**config.mk**
```make
export PLATFORM = ihp-sg13g2
export DESIGN_NAME = instr_dispatch
export DESIGN_NICKNAME = d
export VERILOG_FILES = /design/src/rtl/instr_dispatch.sv
export SDC_FILE = /design/constraint.sdc
export NUM_CORES = 1
export LEC_CHECK = 0
export ABC_AREA = 1
export BUFFER_PORTS_ARGS = -buffer_cell sg13g2_buf_2
export CORE_MARGIN = 22
export CORE_UTILIZATION = 45
export DETAILED_ROUTE_END_ITERATION = 6
export PLACE_DENSITY = 0.68
export SLEW_MARGIN = 5
export SYNTH_ARGS = -nofsm -noshare
export SYNTH_HDL_FRONTEND = slang
export SYNTH_SLANG_ARGS = --single-unit
```
**constraint.sdc**
```tcl
create_clock -name clk -period 1.3 [get_ports clk]
set_input_delay 0.195 -clock clk [delete_from_list [all_inputs] [get_ports clk]]
set_output_delay 0.195 -clock clk [all_outputs]
set_load 0.01 [all_outputs]
```
**src/rtl/instr_dispatch.sv**
```systemverilog
// Instruction dispatch FSM: fetches an opcode, starts the matching operation FSM
// and supervises its Done handshake with a saturating timeout counter.
module instr_dispatch #(
    parameter int TIMEOUT = 32
) (
    input  logic       clk,
    input  logic       reset,
    input  logic       run,
    input  logic [7:0] instr,
    output logic       IR_Load,
    output logic       PC_Increment,
    output logic       imm_start,
    output logic       reg_start,
    output logic       mem_start,
    output logic       jmp_start,
    input  logic       imm_done,
    input  logic       reg_done,
    input  logic       mem_done,
    input  logic       jmp_done,
    output logic       busy,
    output logic [2:0] cur_op,
    output logic       halted,
    output logic       fault
);

    typedef enum logic [2:0] {
        S_IDLE, S_FETCH, S_DECODE, S_START, S_WAIT, S_NEXT, S_HALT, S_FAULT
    } state_t;

    localparam logic [2:0] OP_NOP  = 3'b000;
    localparam logic [2:0] OP_IMM  = 3'b001;
    localparam logic [2:0] OP_REG  = 3'b010;
    localparam logic [2:0] OP_MEM  = 3'b011;
    localparam logic [2:0] OP_JMP  = 3'b100;
    localparam logic [2:0] OP_HALT = 3'b111;
    localparam logic [7:0] WAIT_LAST = 8'(TIMEOUT - 1);

    state_t     state, state_nxt;
    logic [7:0] wait_cnt;
    logic [3:0] done_vec, sel_mask;
    logic       sel_done, other_done;
    logic       unused_instr;

    assign unused_instr = ^instr[4:0];

    // Line order everywhere is {imm, reg, mem, jmp}.
    assign done_vec = {imm_done, reg_done, mem_done, jmp_done};

    always_comb begin
        sel_mask = 4'b0000;
        case (cur_op)
            OP_IMM:  sel_mask = 4'b1000;
            OP_REG:  sel_mask = 4'b0100;
            OP_MEM:  sel_mask = 4'b0010;
            OP_JMP:  sel_mask = 4'b0001;
            default: sel_mask = 4'b0000;
        endcase
    end

    assign sel_done   = |(done_vec & sel_mask);
    assign other_done = |(done_vec & ~sel_mask);

    always_ff @(posedge clk or negedge reset) begin
        if (!reset) begin
            state    <= S_IDLE;
            cur_op   <= 3'b000;
            wait_cnt <= 8'd0;
        end else begin
            state <= state_nxt;
            if (state == S_DECODE)
                cur_op <= instr[7:5];
            if (state == S_START)
                wait_cnt <= 8'd0;
            else if (state == S_WAIT && wait_cnt != 8'hFF)
                wait_cnt <= wait_cnt + 8'd1;
        end
    end

    // Outputs depend only on state and cur_op, so no input reaches an output.
    always_comb begin
        state_nxt    = state;
        IR_Load      = 1'b0;
        PC_Increment = 1'b0;
        imm_start    = 1'b0;
        reg_start    = 1'b0;
        mem_start    = 1'b0;
        jmp_start    = 1'b0;
        busy         = 1'b0;
        halted       = 1'b0;
        fault        = 1'b0;
        case (state)
            S_IDLE: begin
                if (run)
                    state_nxt = S_FETCH;
            end
            S_FETCH: begin
                busy      = 1'b1;
                IR_Load   = 1'b1;
                state_nxt = S_DECODE;
            end
            S_DECODE: begin
                busy = 1'b1;
                case (instr[7:5])
                    OP_NOP:        state_nxt = S_NEXT;
                    OP_HALT:       state_nxt = S_HALT;
                    3'b101, 3'b110: state_nxt = S_FAULT;
                    default:       state_nxt = S_START;
                endcase
            end
            S_START: begin
                busy = 1'b1;
                {imm_start, reg_start, mem_start, jmp_start} = sel_mask;
                state_nxt = S_WAIT;
            end
            S_WAIT: begin
                busy = 1'b1;
                // A stray done beats a simultaneous valid one; completion beats timeout.
                if (other_done)
                    state_nxt = S_FAULT;
                else if (sel_done)
                    state_nxt = run ? S_FETCH : S_IDLE;
                else if (wait_cnt == WAIT_LAST)
                    state_nxt = S_FAULT;
            end
            S_NEXT: begin
                busy         = 1'b1;
                PC_Increment = 1'b1;
                state_nxt    = run ? S_FETCH : S_IDLE;
            end
            S_HALT:  halted = 1'b1;
            S_FAULT: fault  = 1'b1;
            default: state_nxt = S_IDLE;
        endcase
    end

endmodule

```
==> results.py, run 1 <==
metrics = {
    "status": {
        "status": "finished, final reports clean",
    },
    "power_and_ir_drop": {
        "p_leak_nw": 115,
        "power_density_nw_per_um2": 808,
        "power_mw": 1.64,
        "ir_drop_uv": 14100,
    },
    "cts": {
        "cts_buffer_depth": 2,
        "cts_tree": "built",
        "cts_post_setup_buffers_inserted": 0,
        "htree_levels": 1,
        "clk_pin_slew_worst_paths_ns": 0.08,
        "cts_resized": 0,
        "ctsHoldBuffers": 0,
        "cts_sinks": 14,
        "clk_latency_ns": 0.18,
        "cts_root_buffer": "buf_2",
        "cts_made_buffers": 3,
    },
    "sta": {
        "tns_ns": 0,
        "fin_crit_ns": 1.17,
        "whs_ns": 0.196,
        "period_share_pct": 90.1,
        "max_slew_margin_pct": 90.5,
        "finalHoldViolations": 0,
        "max_freq_ghz": 0.854,
        "fin_skew_ns": 0.00626,
        "tightest_slew_ns": 0.238,
        "rsz0062_at_grt": "false",
        "setup_violations": 0,
        "slew_violations": 0,
        "drv_fanout": 0,
    },
    "floorplan": {
        "die_x_um": 107,
        "ios": 27,
        "fp.coreArea_sq_um": 3770,
        "num_rows": 16,
        "fp.dieArea_sq_um": 11400,
        "tapCellCount": 0,
        "start_util_pct": 47.1,
        "fp.dieH_um": 107,
    },
    "critical_path": {
        "setup.worst_path.start_class": "flip-flop",
        "crit_arrival_ns": 1.23,
        "critPathMaxStageDelay_ns": 0.26,
        "cp_top_family": "simple AND/OR/NAND/NOR gates",
        "worst_setup_path_end_kind": "flip-flop",
        "crit_chain": "nand3_1 > nor2_2 > nand2_2 > nor2b_2 > nand3_1 > nand2_2 > nand3_1 > nand2_1",
        "crit_buf_inv": 0,
        "path_max_fanout": 8,
        "crit_top_cell": "nand3_1",
        "critical_path_class": "flip-flop to flip-flop",
        "crit_required_ns": 1.36,
        "crit_path_top_delay_cell": "dfrbpq_1",
    },
    "routing": {
        "wl_mm": 3.37,
        "drc": 0,
        "drtIter0Drc": 47,
        "via_per_inst": 5.45,
        "routedWlPerCell_um": 19.3,
        "wl_metal2_mm": 2.03,
        "dr_wl_metal4_um": 11,
        "postRouteAntennaNets": 0,
        "num_vias": 954,
        "dr.pass1.iters": 4,
        "wl_metal3_mm": 1.33,
    },
    "placed_design": {
        "dp_hpwl_mm": 2.76,
        "io_buffers": 21,
        "routabilityCongestion": 0.512,
    },
    "finish": {
        "drive_gt1_share_pct": 17.7,
        "regArea_sq_um": 686,
        "areaGrowthSynthToFinish_pct": 13.9,
        "fill_cells": 238,
        "diodes": 0,
        "finalNetCount": 192,
        "multi_input_area_sq_um": 996,
    },
    "synth": {
        "syn_nets": 163,
        "synth_area_sq_um": 1780,
        "synth_flop_cell": "dfrbpq_1",
        "seq_area_frac_synth_pct": 38.6,
        "ys_seq_elements": 14,
        "yosysMostFrequentCell": "nand2_1",
        "synth_compound_area_share_pct": 6.84,
        "synth.area.top_cells": "dfrbpq_1, nand2_1, nand3_1",
        "synth_comb_area_leader": "simple AND/OR/NAND/NOR gates",
        "synthXorXnorAreaFrac_pct": 2.45,
        "avgSynthCellArea_sq_um": 12.0,
        "synth_common_cells": "nand2_1, nand3_1, nor2_1, inv_1, dfrbpq_1",
        "yosys.area_share.simple_pct": 46.4,
        "syn_inst": 148,
        "yosysTopAreaCell": "dfrbpq_1",
        "synth_mux_area_share_pct": 0,
        "yosysTopAreaCellShare_pct": 38.6,
        "ys_warn_count": 1,
        "synth_cell_types": 20,
    },
    "global_route": {
        "grt_pass1_vias": 1007,
        "grt.total_usage_pct": 4.68,
        "grt_pass1_wl_mm": 5.90,
        "grt_max_degree": 9,
        "grt-ovfl-total": 0,
        "grt_antenna_before_repair": 0,
    },
    "hold_path": {
        "hold_path.class": "primary input to flip-flop",
    },
    "job": {
        "drv_cap": 0,
    },
}
[metrics by stage]
step	instances	setup WS, ns	utilization, %	cell area, sq um
after floorplan	148	0.218	-	1780
after global placement	172	0.173	52.7	1990
after detailed placement	172	0.151	52.7	1990
after CTS	175	0.107	53.4	2020
after global routing	175	0.0149	53.6	2020
final	175	0.129	53.6	2020
[state kept, by name, summed over array words and instances (netlist names)]
signal	cells
wait_cnt	8
cur_op	3
state	3
[logic make-up after synthesis]
logic type | after synthesis
AOI/OAI and AO/OA | 13
buffers and inverters | 18
DFF | 14
and+or+nand+nor | 100
xor gates and xnor gates | 3
[per-layer routing]
metal	vias to the layer above	GRT usage [%]	part of all wire (%)
Metal1	542	-	-
Metal4	0	0	0.33
Metal3	4	6.36	39
Metal5	-	0	0
Metal2	408	13.3	60
[where the power goes]
part	switching (mW)	total, mW	internal [mW]
combinational	0.391	0.655	0.264
clock	0.0881	0.135	0.0467
sequential	0.0951	0.845	0.750
total	0.574	1.63	1.06
[cell type report]
type / instances / share of cell area [%]
multi-input combinational: 116 / 49.2
timing repair buffer: 25 / 10.9
inverter: 17 / 4.66
clock buffer: 3 / 1.35
sequential: 14 / 33.9
[path summary, 6_finish.rpt]
check / from / to / cells after the start / slack, ns
setup / recovery: wait_cnt[0] / wait_cnt[1] / 8 / 0.13
hold / removal: instr[5] / cur_op[0] / 3 / 0.20
hold reg to reg: wait_cnt[7] / wait_cnt[7] / 2 / 0.32
setup reg to reg: wait_cnt[0] / wait_cnt[1] / 8 / 0.13
min in group asynchronous: reset / wait_cnt[5] / 1 / 0.25
max in group asynchronous: reset / wait_cnt[2] / 2 / 0.73
[worst min-delay path, cell delays in order]
cell,delay [ns]
buf_2,0.07
nor2_1,0.06
a21oi_1,0.03
[cells in the final DEF, fill, tap and decap left out, types with 4 or more instances in the layout]
master    instances
nand3_1          18
nand2_2           4
nand2_1          37
nor3_1            5
o21ai_1           4
dfrbpq_1         14
buf_1             4
a21oi_1           8
nor2b_1           9
nor2_1           17
nand4_1           4
buf_2            24
inv_1            16
(Power assumes the default switching activity.)
==> run 2: changes to the inputs <==
Settings changed: GPL_TIMING_DRIVEN set to 0.
==> results.py, run 2 (synthesized netlist as in run 1, its figures left out) <==
metrics = {
    "routing": {
        "wl_mm": 3.47,
        "postRouteAntennaNets": 0,
        "dr.pass1.iters": 4,
        "num_vias": 1043,
        "via_per_inst": 5.79,
        "drtIter0Drc": 50,
        "drc": 0,
        "routedWlPerCell_um": 19.3,
    },
    "finish": {
        "stdcell_count": 180,
        "fin_area_sq_um": 2080,
        "drive_gt1_share_pct": 20.0,
        "top_register": "wait_cnt",
        "regArea_sq_um": 689,
        "layout_common_cells": "nand2_1, buf_2, nand3_1",
        "multi_input_area_sq_um": 1000,
        "largest_reg_flops": 8,
        "layout_top_registers": "wait_cnt x8, cur_op x3, state x3",
        "diodes": 0,
        "finalNetCount": 197,
        "areaGrowthSynthToFinish_pct": 17.4,
        "layout_commonest_cell": "nand2_1",
        "fill_cells": 234,
    },
    "sta": {
        "setup_slack_ns": 0.137,
        "tightest_slew_ns": 0.255,
        "max_freq_ghz": 0.860,
        "period_share_pct": 89.5,
        "slew_violations": 0,
        "fin_skew_ns": 0.00999,
        "finalHoldViolations": 0,
        "max_slew_margin_pct": 89.8,
        "fin_crit_ns": 1.16,
        "tns_ns": 0,
        "drv_fanout": 0,
        "rsz0062_at_grt": "false",
        "setup_violations": 0,
    },
    "hold_path": {
        "hold_path.class": "primary input to flip-flop",
    },
    "critical_path": {
        "path_max_fanout": 8,
        "crit_required_ns": 1.35,
        "worst_setup_path_end_kind": "flip-flop",
        "critical_path_class": "flip-flop to flip-flop",
        "crit_buf_inv": 3,
        "setup.worst_path.start_class": "flip-flop",
        "crit_arrival_ns": 1.22,
        "crit_chain": "inv_1 > nor2_1 > nand2_1 > inv_1 > nand2_2 > inv_2 > nand2_1 > nand2_1",
        "cp_top_family": "simple AND/OR/NAND/NOR gates",
        "crit_path_top_delay_cell": "dfrbpq_1",
        "crit_top_cell": "nand2_1",
        "critPathMaxStageDelay_ns": 0.27,
    },
    "cts": {
        "cts_tree": "built",
        "cts_made_buffers": 3,
        "cts_buffer_depth": 2,
        "cts_root_buffer": "buf_2",
        "cts_sinks": 14,
        "htree_levels": 1,
        "clk_pin_slew_worst_paths_ns": 0.08,
        "clk_latency_ns": 0.17,
    },
    "global_route": {
        "grt_pass1_wl_mm": 5.78,
        "grt_pass1_vias": 986,
        "grt.total_usage_pct": 4.60,
        "grt_antenna_before_repair": 0,
        "grt_max_degree": 9,
        "grt-ovfl-total": 0,
    },
    "placed_design": {
        "routabilityCongestion": 0.513,
        "place_ws_ns": -0.0163,
        "io_buffers": 21,
        "dp_hpwl_mm": 2.80,
        "dpl.cell_count": 172,
        "placed_area_sq_um": 1990,
    },
    "power_and_ir_drop": {
        "ir_drop_uv": 7270,
        "power_frac_comb_pct": 40.8,
        "internal-power_mw": 1.08,
        "p_leak_nw": 111,
        "switchingPower_mw": 0.578,
        "power_density_nw_per_um2": 796,
        "p_sw_share_pct": 34.8,
        "clockPowerShare_pct": 7.9,
        "seqPwrFrac_pct": 51.3,
    },
    "status": {
        "status": "finished, final reports clean",
    },
    "floorplan": {
        "die_x_um": 107,
        "start_util_pct": 47.1,
        "ios": 27,
        "fp.dieArea_sq_um": 11400,
        "fp.coreArea_sq_um": 3770,
        "fp.dieH_um": 107,
        "num_rows": 16,
        "tapCellCount": 0,
    },
    "job": {
        "drv_cap": 0,
    },
}
run 2: cell types whose count changed in the layout (fill, tap and decap cells not counted), sizes merged:
cell / before / now
buf: 28 / 33
run 2: repair_timing:
action	4_1_cts	5_1_grt
setup buffers	1	4
endpoints found under the setup margin	11	14
hold buffers	0	0
resized for setup	3	4
pin swaps	1	1
run 2: per-layer routing:
metal	wire [um]	GRT usage (%)	share of wire, %
Metal5	0	0	0
Metal4	238	0	6.9
Metal3	1350	6.36	39
Metal2	1880	12.9	54
run 2: power groups by stage:
stage / Combinational [mW] / Clock, mW / Sequential, mW
2_1_floorplan: 0.444 / 0 / 0.846
3_3_place_gp: 0.641 / 0 / 0.858
3_5_place_dp: 0.668 / 0 / 0.856
4_1_cts: 0.672 / 0.138 / 0.848
5_1_grt: 0.785 / 0.153 / 0.865
6_report: 0.678 / 0.130 / 0.852
run 2: cell type report:
type	count	share of cell area, %
buffer	1	0.348
clock buffer	3	1.31
inverter	17	4.53
multi-input combinational	116	48.1
sequential	14	33.1
timing repair buffer	29	12.6
run 2: per-stage QoR:
stage | total power [mW] | hold WS, ns | utilization [%]
5_1_grt | 1.80 | 0.197 | 55.2
6_report | 1.66 | 0.199 | 55.2
3_5_place_dp | 1.52 | 0.296 | 52.7
3_3_place_gp | 1.50 | 0.289 | 52.1
2_1_floorplan | 1.29 | 0.272 | -
4_1_cts | 1.66 | 0.192 | 53.8
run 2: worst paths after layout:
path | start | end | slack [ns] | cells past startpoint
hold reg to reg | wait_cnt[2] | wait_cnt[2] | 0.32 | 2
max in group asynchronous | reset | state[0] | 0.80 | 2
hold / removal | instr[5] | cur_op[0] | 0.20 | 3
setup / recovery | state[2] | wait_cnt[3] | 0.14 | 8
setup reg to reg | state[2] | wait_cnt[3] | 0.14 | 8
min in group asynchronous | reset | wait_cnt[7] | 0.37 | 2
run 2: worst min-delay path, stage by stage:
cell and delay (ns):
buf_2 0.07, nor2_1 0.06, a21oi_1 0.03
==> run 3: changes to the inputs <==
Settings changed: RECOVER_POWER set to 100, TNS_END_PERCENT set to 10.
==> results.py, run 3 (synthesized netlist as in run 1, its figures left out) <==
metrics = {
    "status": {
        "status": "finished, final reports clean",
    },
    "placed_design": {
        "place_ws_ns": -0.0163,
        "dp_hpwl_mm": 2.80,
        "routabilityCongestion": 0.513,
        "dpl.cell_count": 172,
        "io_buffers": 21,
    },
    "cts": {
        "htree_levels": 1,
        "cts_sinks": 14,
        "cts_buffer_depth": 2,
        "cts_made_buffers": 3,
        "cts_root_buffer": "buf_2",
        "ctsHoldBuffers": 0,
        "clk_latency_ns": 0.18,
        "clk_pin_slew_worst_paths_ns": 0.08,
        "cts_tree": "built",
    },
    "routing": {
        "drc": 0,
        "dr.pass1.iters": 4,
        "wl_metal3_mm": 1.37,
        "postRouteAntennaNets": 0,
        "drtIter0Drc": 48,
        "wl_mm": 3.51,
        "num_vias": 1018,
        "wl_metal2_mm": 2.03,
        "dr_wl_metal4_um": 107,
        "via_per_inst": 5.72,
        "routedWlPerCell_um": 19.7,
    },
    "sta": {
        "max_freq_ghz": 0.831,
        "fin_crit_ns": 1.20,
        "period_share_pct": 92.6,
        "max_slew_margin_pct": 90.2,
        "drv_fanout": 0,
        "tightest_slew_ns": 0.246,
        "fin_skew_ns": 0.0119,
        "slew_violations": 0,
        "finalHoldViolations": 0,
        "setup_slack_ns": 0.0965,
        "setup_violations": 0,
    },
    "critical_path": {
        "reg2reg_to": "wait_cnt[3]",
        "worst_setup_path_end_kind": "flip-flop",
        "path_max_fanout": 8,
        "crit_arrival_ns": 1.26,
        "critical_path_class": "flip-flop to flip-flop",
        "reg2reg_depth": 8,
        "crit_required_ns": 1.35,
        "setup.worst_path.start_class": "flip-flop",
        "rrSetupSlack_ns": 0.1,
        "reg2reg_from": "wait_cnt[2]",
    },
    "finish": {
        "layout_top_registers": "wait_cnt x8, cur_op x3, state x3",
        "layout_commonest_cell": "nand2_1",
        "layout_common_cells": "nand2_1, nand3_1, inv_1, nor2_1, buf_1",
        "fill_cells": 239,
        "areaGrowthSynthToFinish_pct": 15.2,
        "largest_reg_flops": 8,
        "stdcell_count": 178,
        "diodes": 0,
        "top_register": "wait_cnt",
        "finalNetCount": 195,
        "drive_gt1_share_pct": 14.6,
    },
    "floorplan": {
        "fp.dieArea_sq_um": 11400,
        "num_rows": 16,
        "fp.coreArea_sq_um": 3770,
        "ios": 27,
        "die_x_um": 107,
        "tapCellCount": 0,
        "start_util_pct": 47.1,
        "fp.dieH_um": 107,
    },
    "global_route": {
        "grt-ovfl-total": 0,
        "grt_max_degree": 9,
        "grt_pass1_vias": 986,
        "grt_antenna_before_repair": 0,
        "grt.total_usage_pct": 4.60,
        "grt_pass1_wl_mm": 5.78,
    },
    "hold_path": {
        "min_path_cells": 3,
        "min-delay-start": "instr[5]",
        "hold_path.class": "primary input to flip-flop",
        "whs_endpoint": "cur_op[0]",
    },
    "power_and_ir_drop": {
        "ir_drop_uv": 8000,
        "p_leak_nw": 112,
        "power_density_nw_per_um2": 801,
    },
    "job": {
        "drv_cap": 0,
    },
}
[run 3: per-layer routing]
layer	part of all wire, %	global-route usage (%)	vias to the layer above
Metal5	0	0	-
Metal2	58	12.9	448
Metal4	3.0	0	0
Metal3	39	6.36	19
Metal1	-	-	551
[run 3: area by class of cell]
class | count | area, sq um | share of cell area, %
Buffer | 1 | 9.07 | 0.443
Multi-Input combinational cell | 116 | 1000 | 49.0
Inverter | 17 | 94.3 | 4.61
Timing Repair Buffer | 27 | 221 | 10.8
Clock buffer | 3 | 27.2 | 1.33
Sequential cell | 14 | 691 | 33.8
[run 3: worst max path at each step]
stage                start          end  slack (ns)  depth (start not counted)
3_3_place_gp   wait_cnt[0]  wait_cnt[6]        0.04                          8
6_report       wait_cnt[2]  wait_cnt[3]         0.1                          8
3_5_place_dp   wait_cnt[0]  wait_cnt[3]       -0.02                          9
4_1_cts           state[1]    imm_start        0.03                          7
2_1_floorplan  wait_cnt[0]  wait_cnt[0]        0.22                          8
5_1_grt        wait_cnt[0]  wait_cnt[4]      -0.003                          8
[run 3: power by group]
| part | internal, mW | total [mW] | switching [mW] |
|---|---|---|---|
| Combinational | 0.257 | 0.655 | 0.398 |
| Clock | 0.0466 | 0.132 | 0.0853 |
| Sequential | 0.757 | 0.853 | 0.0956 |
| Total | 1.06 | 1.64 | 0.579 |
[run 3: worst max-delay path, stage by stage (launching register included)]
cell and delay, ns:
dfrbpq_1 0.22, nand3_1 0.14, nor2_2 0.08, nand2_2 0.08, nor2b_2 0.07, nand3_1 0.18
nand2_2 0.14, nand3_1 0.10, nand2_1 0.05
[run 3: per-stage QoR]
step / hold WS (ns) / util (%) / power [mW] / instance area, sq um / TNS (ns)
after floorplan: 0.272 / - / 1.29 / 1780 / 0
after global placement: 0.289 / 52.1 / 1.50 / 1970 / 0
after detailed placement: 0.296 / 52.7 / 1.52 / 1990 / -0.0806
after CTS: 0.192 / 53.8 / 1.66 / 2030 / 0
after global routing: 0.197 / 54.2 / 1.78 / 2050 / -0.00808
final: 0.195 / 54.2 / 1.64 / 2050 / 0
[run 3: repair_timing]
action / in CTS / in global routing
gates resized for setup: 3 / 6
pin swaps: 1 / 1
setup buffers: 1 / 2
cloned: 0 / 0
endpoints found under the setup margin: 11 / 14
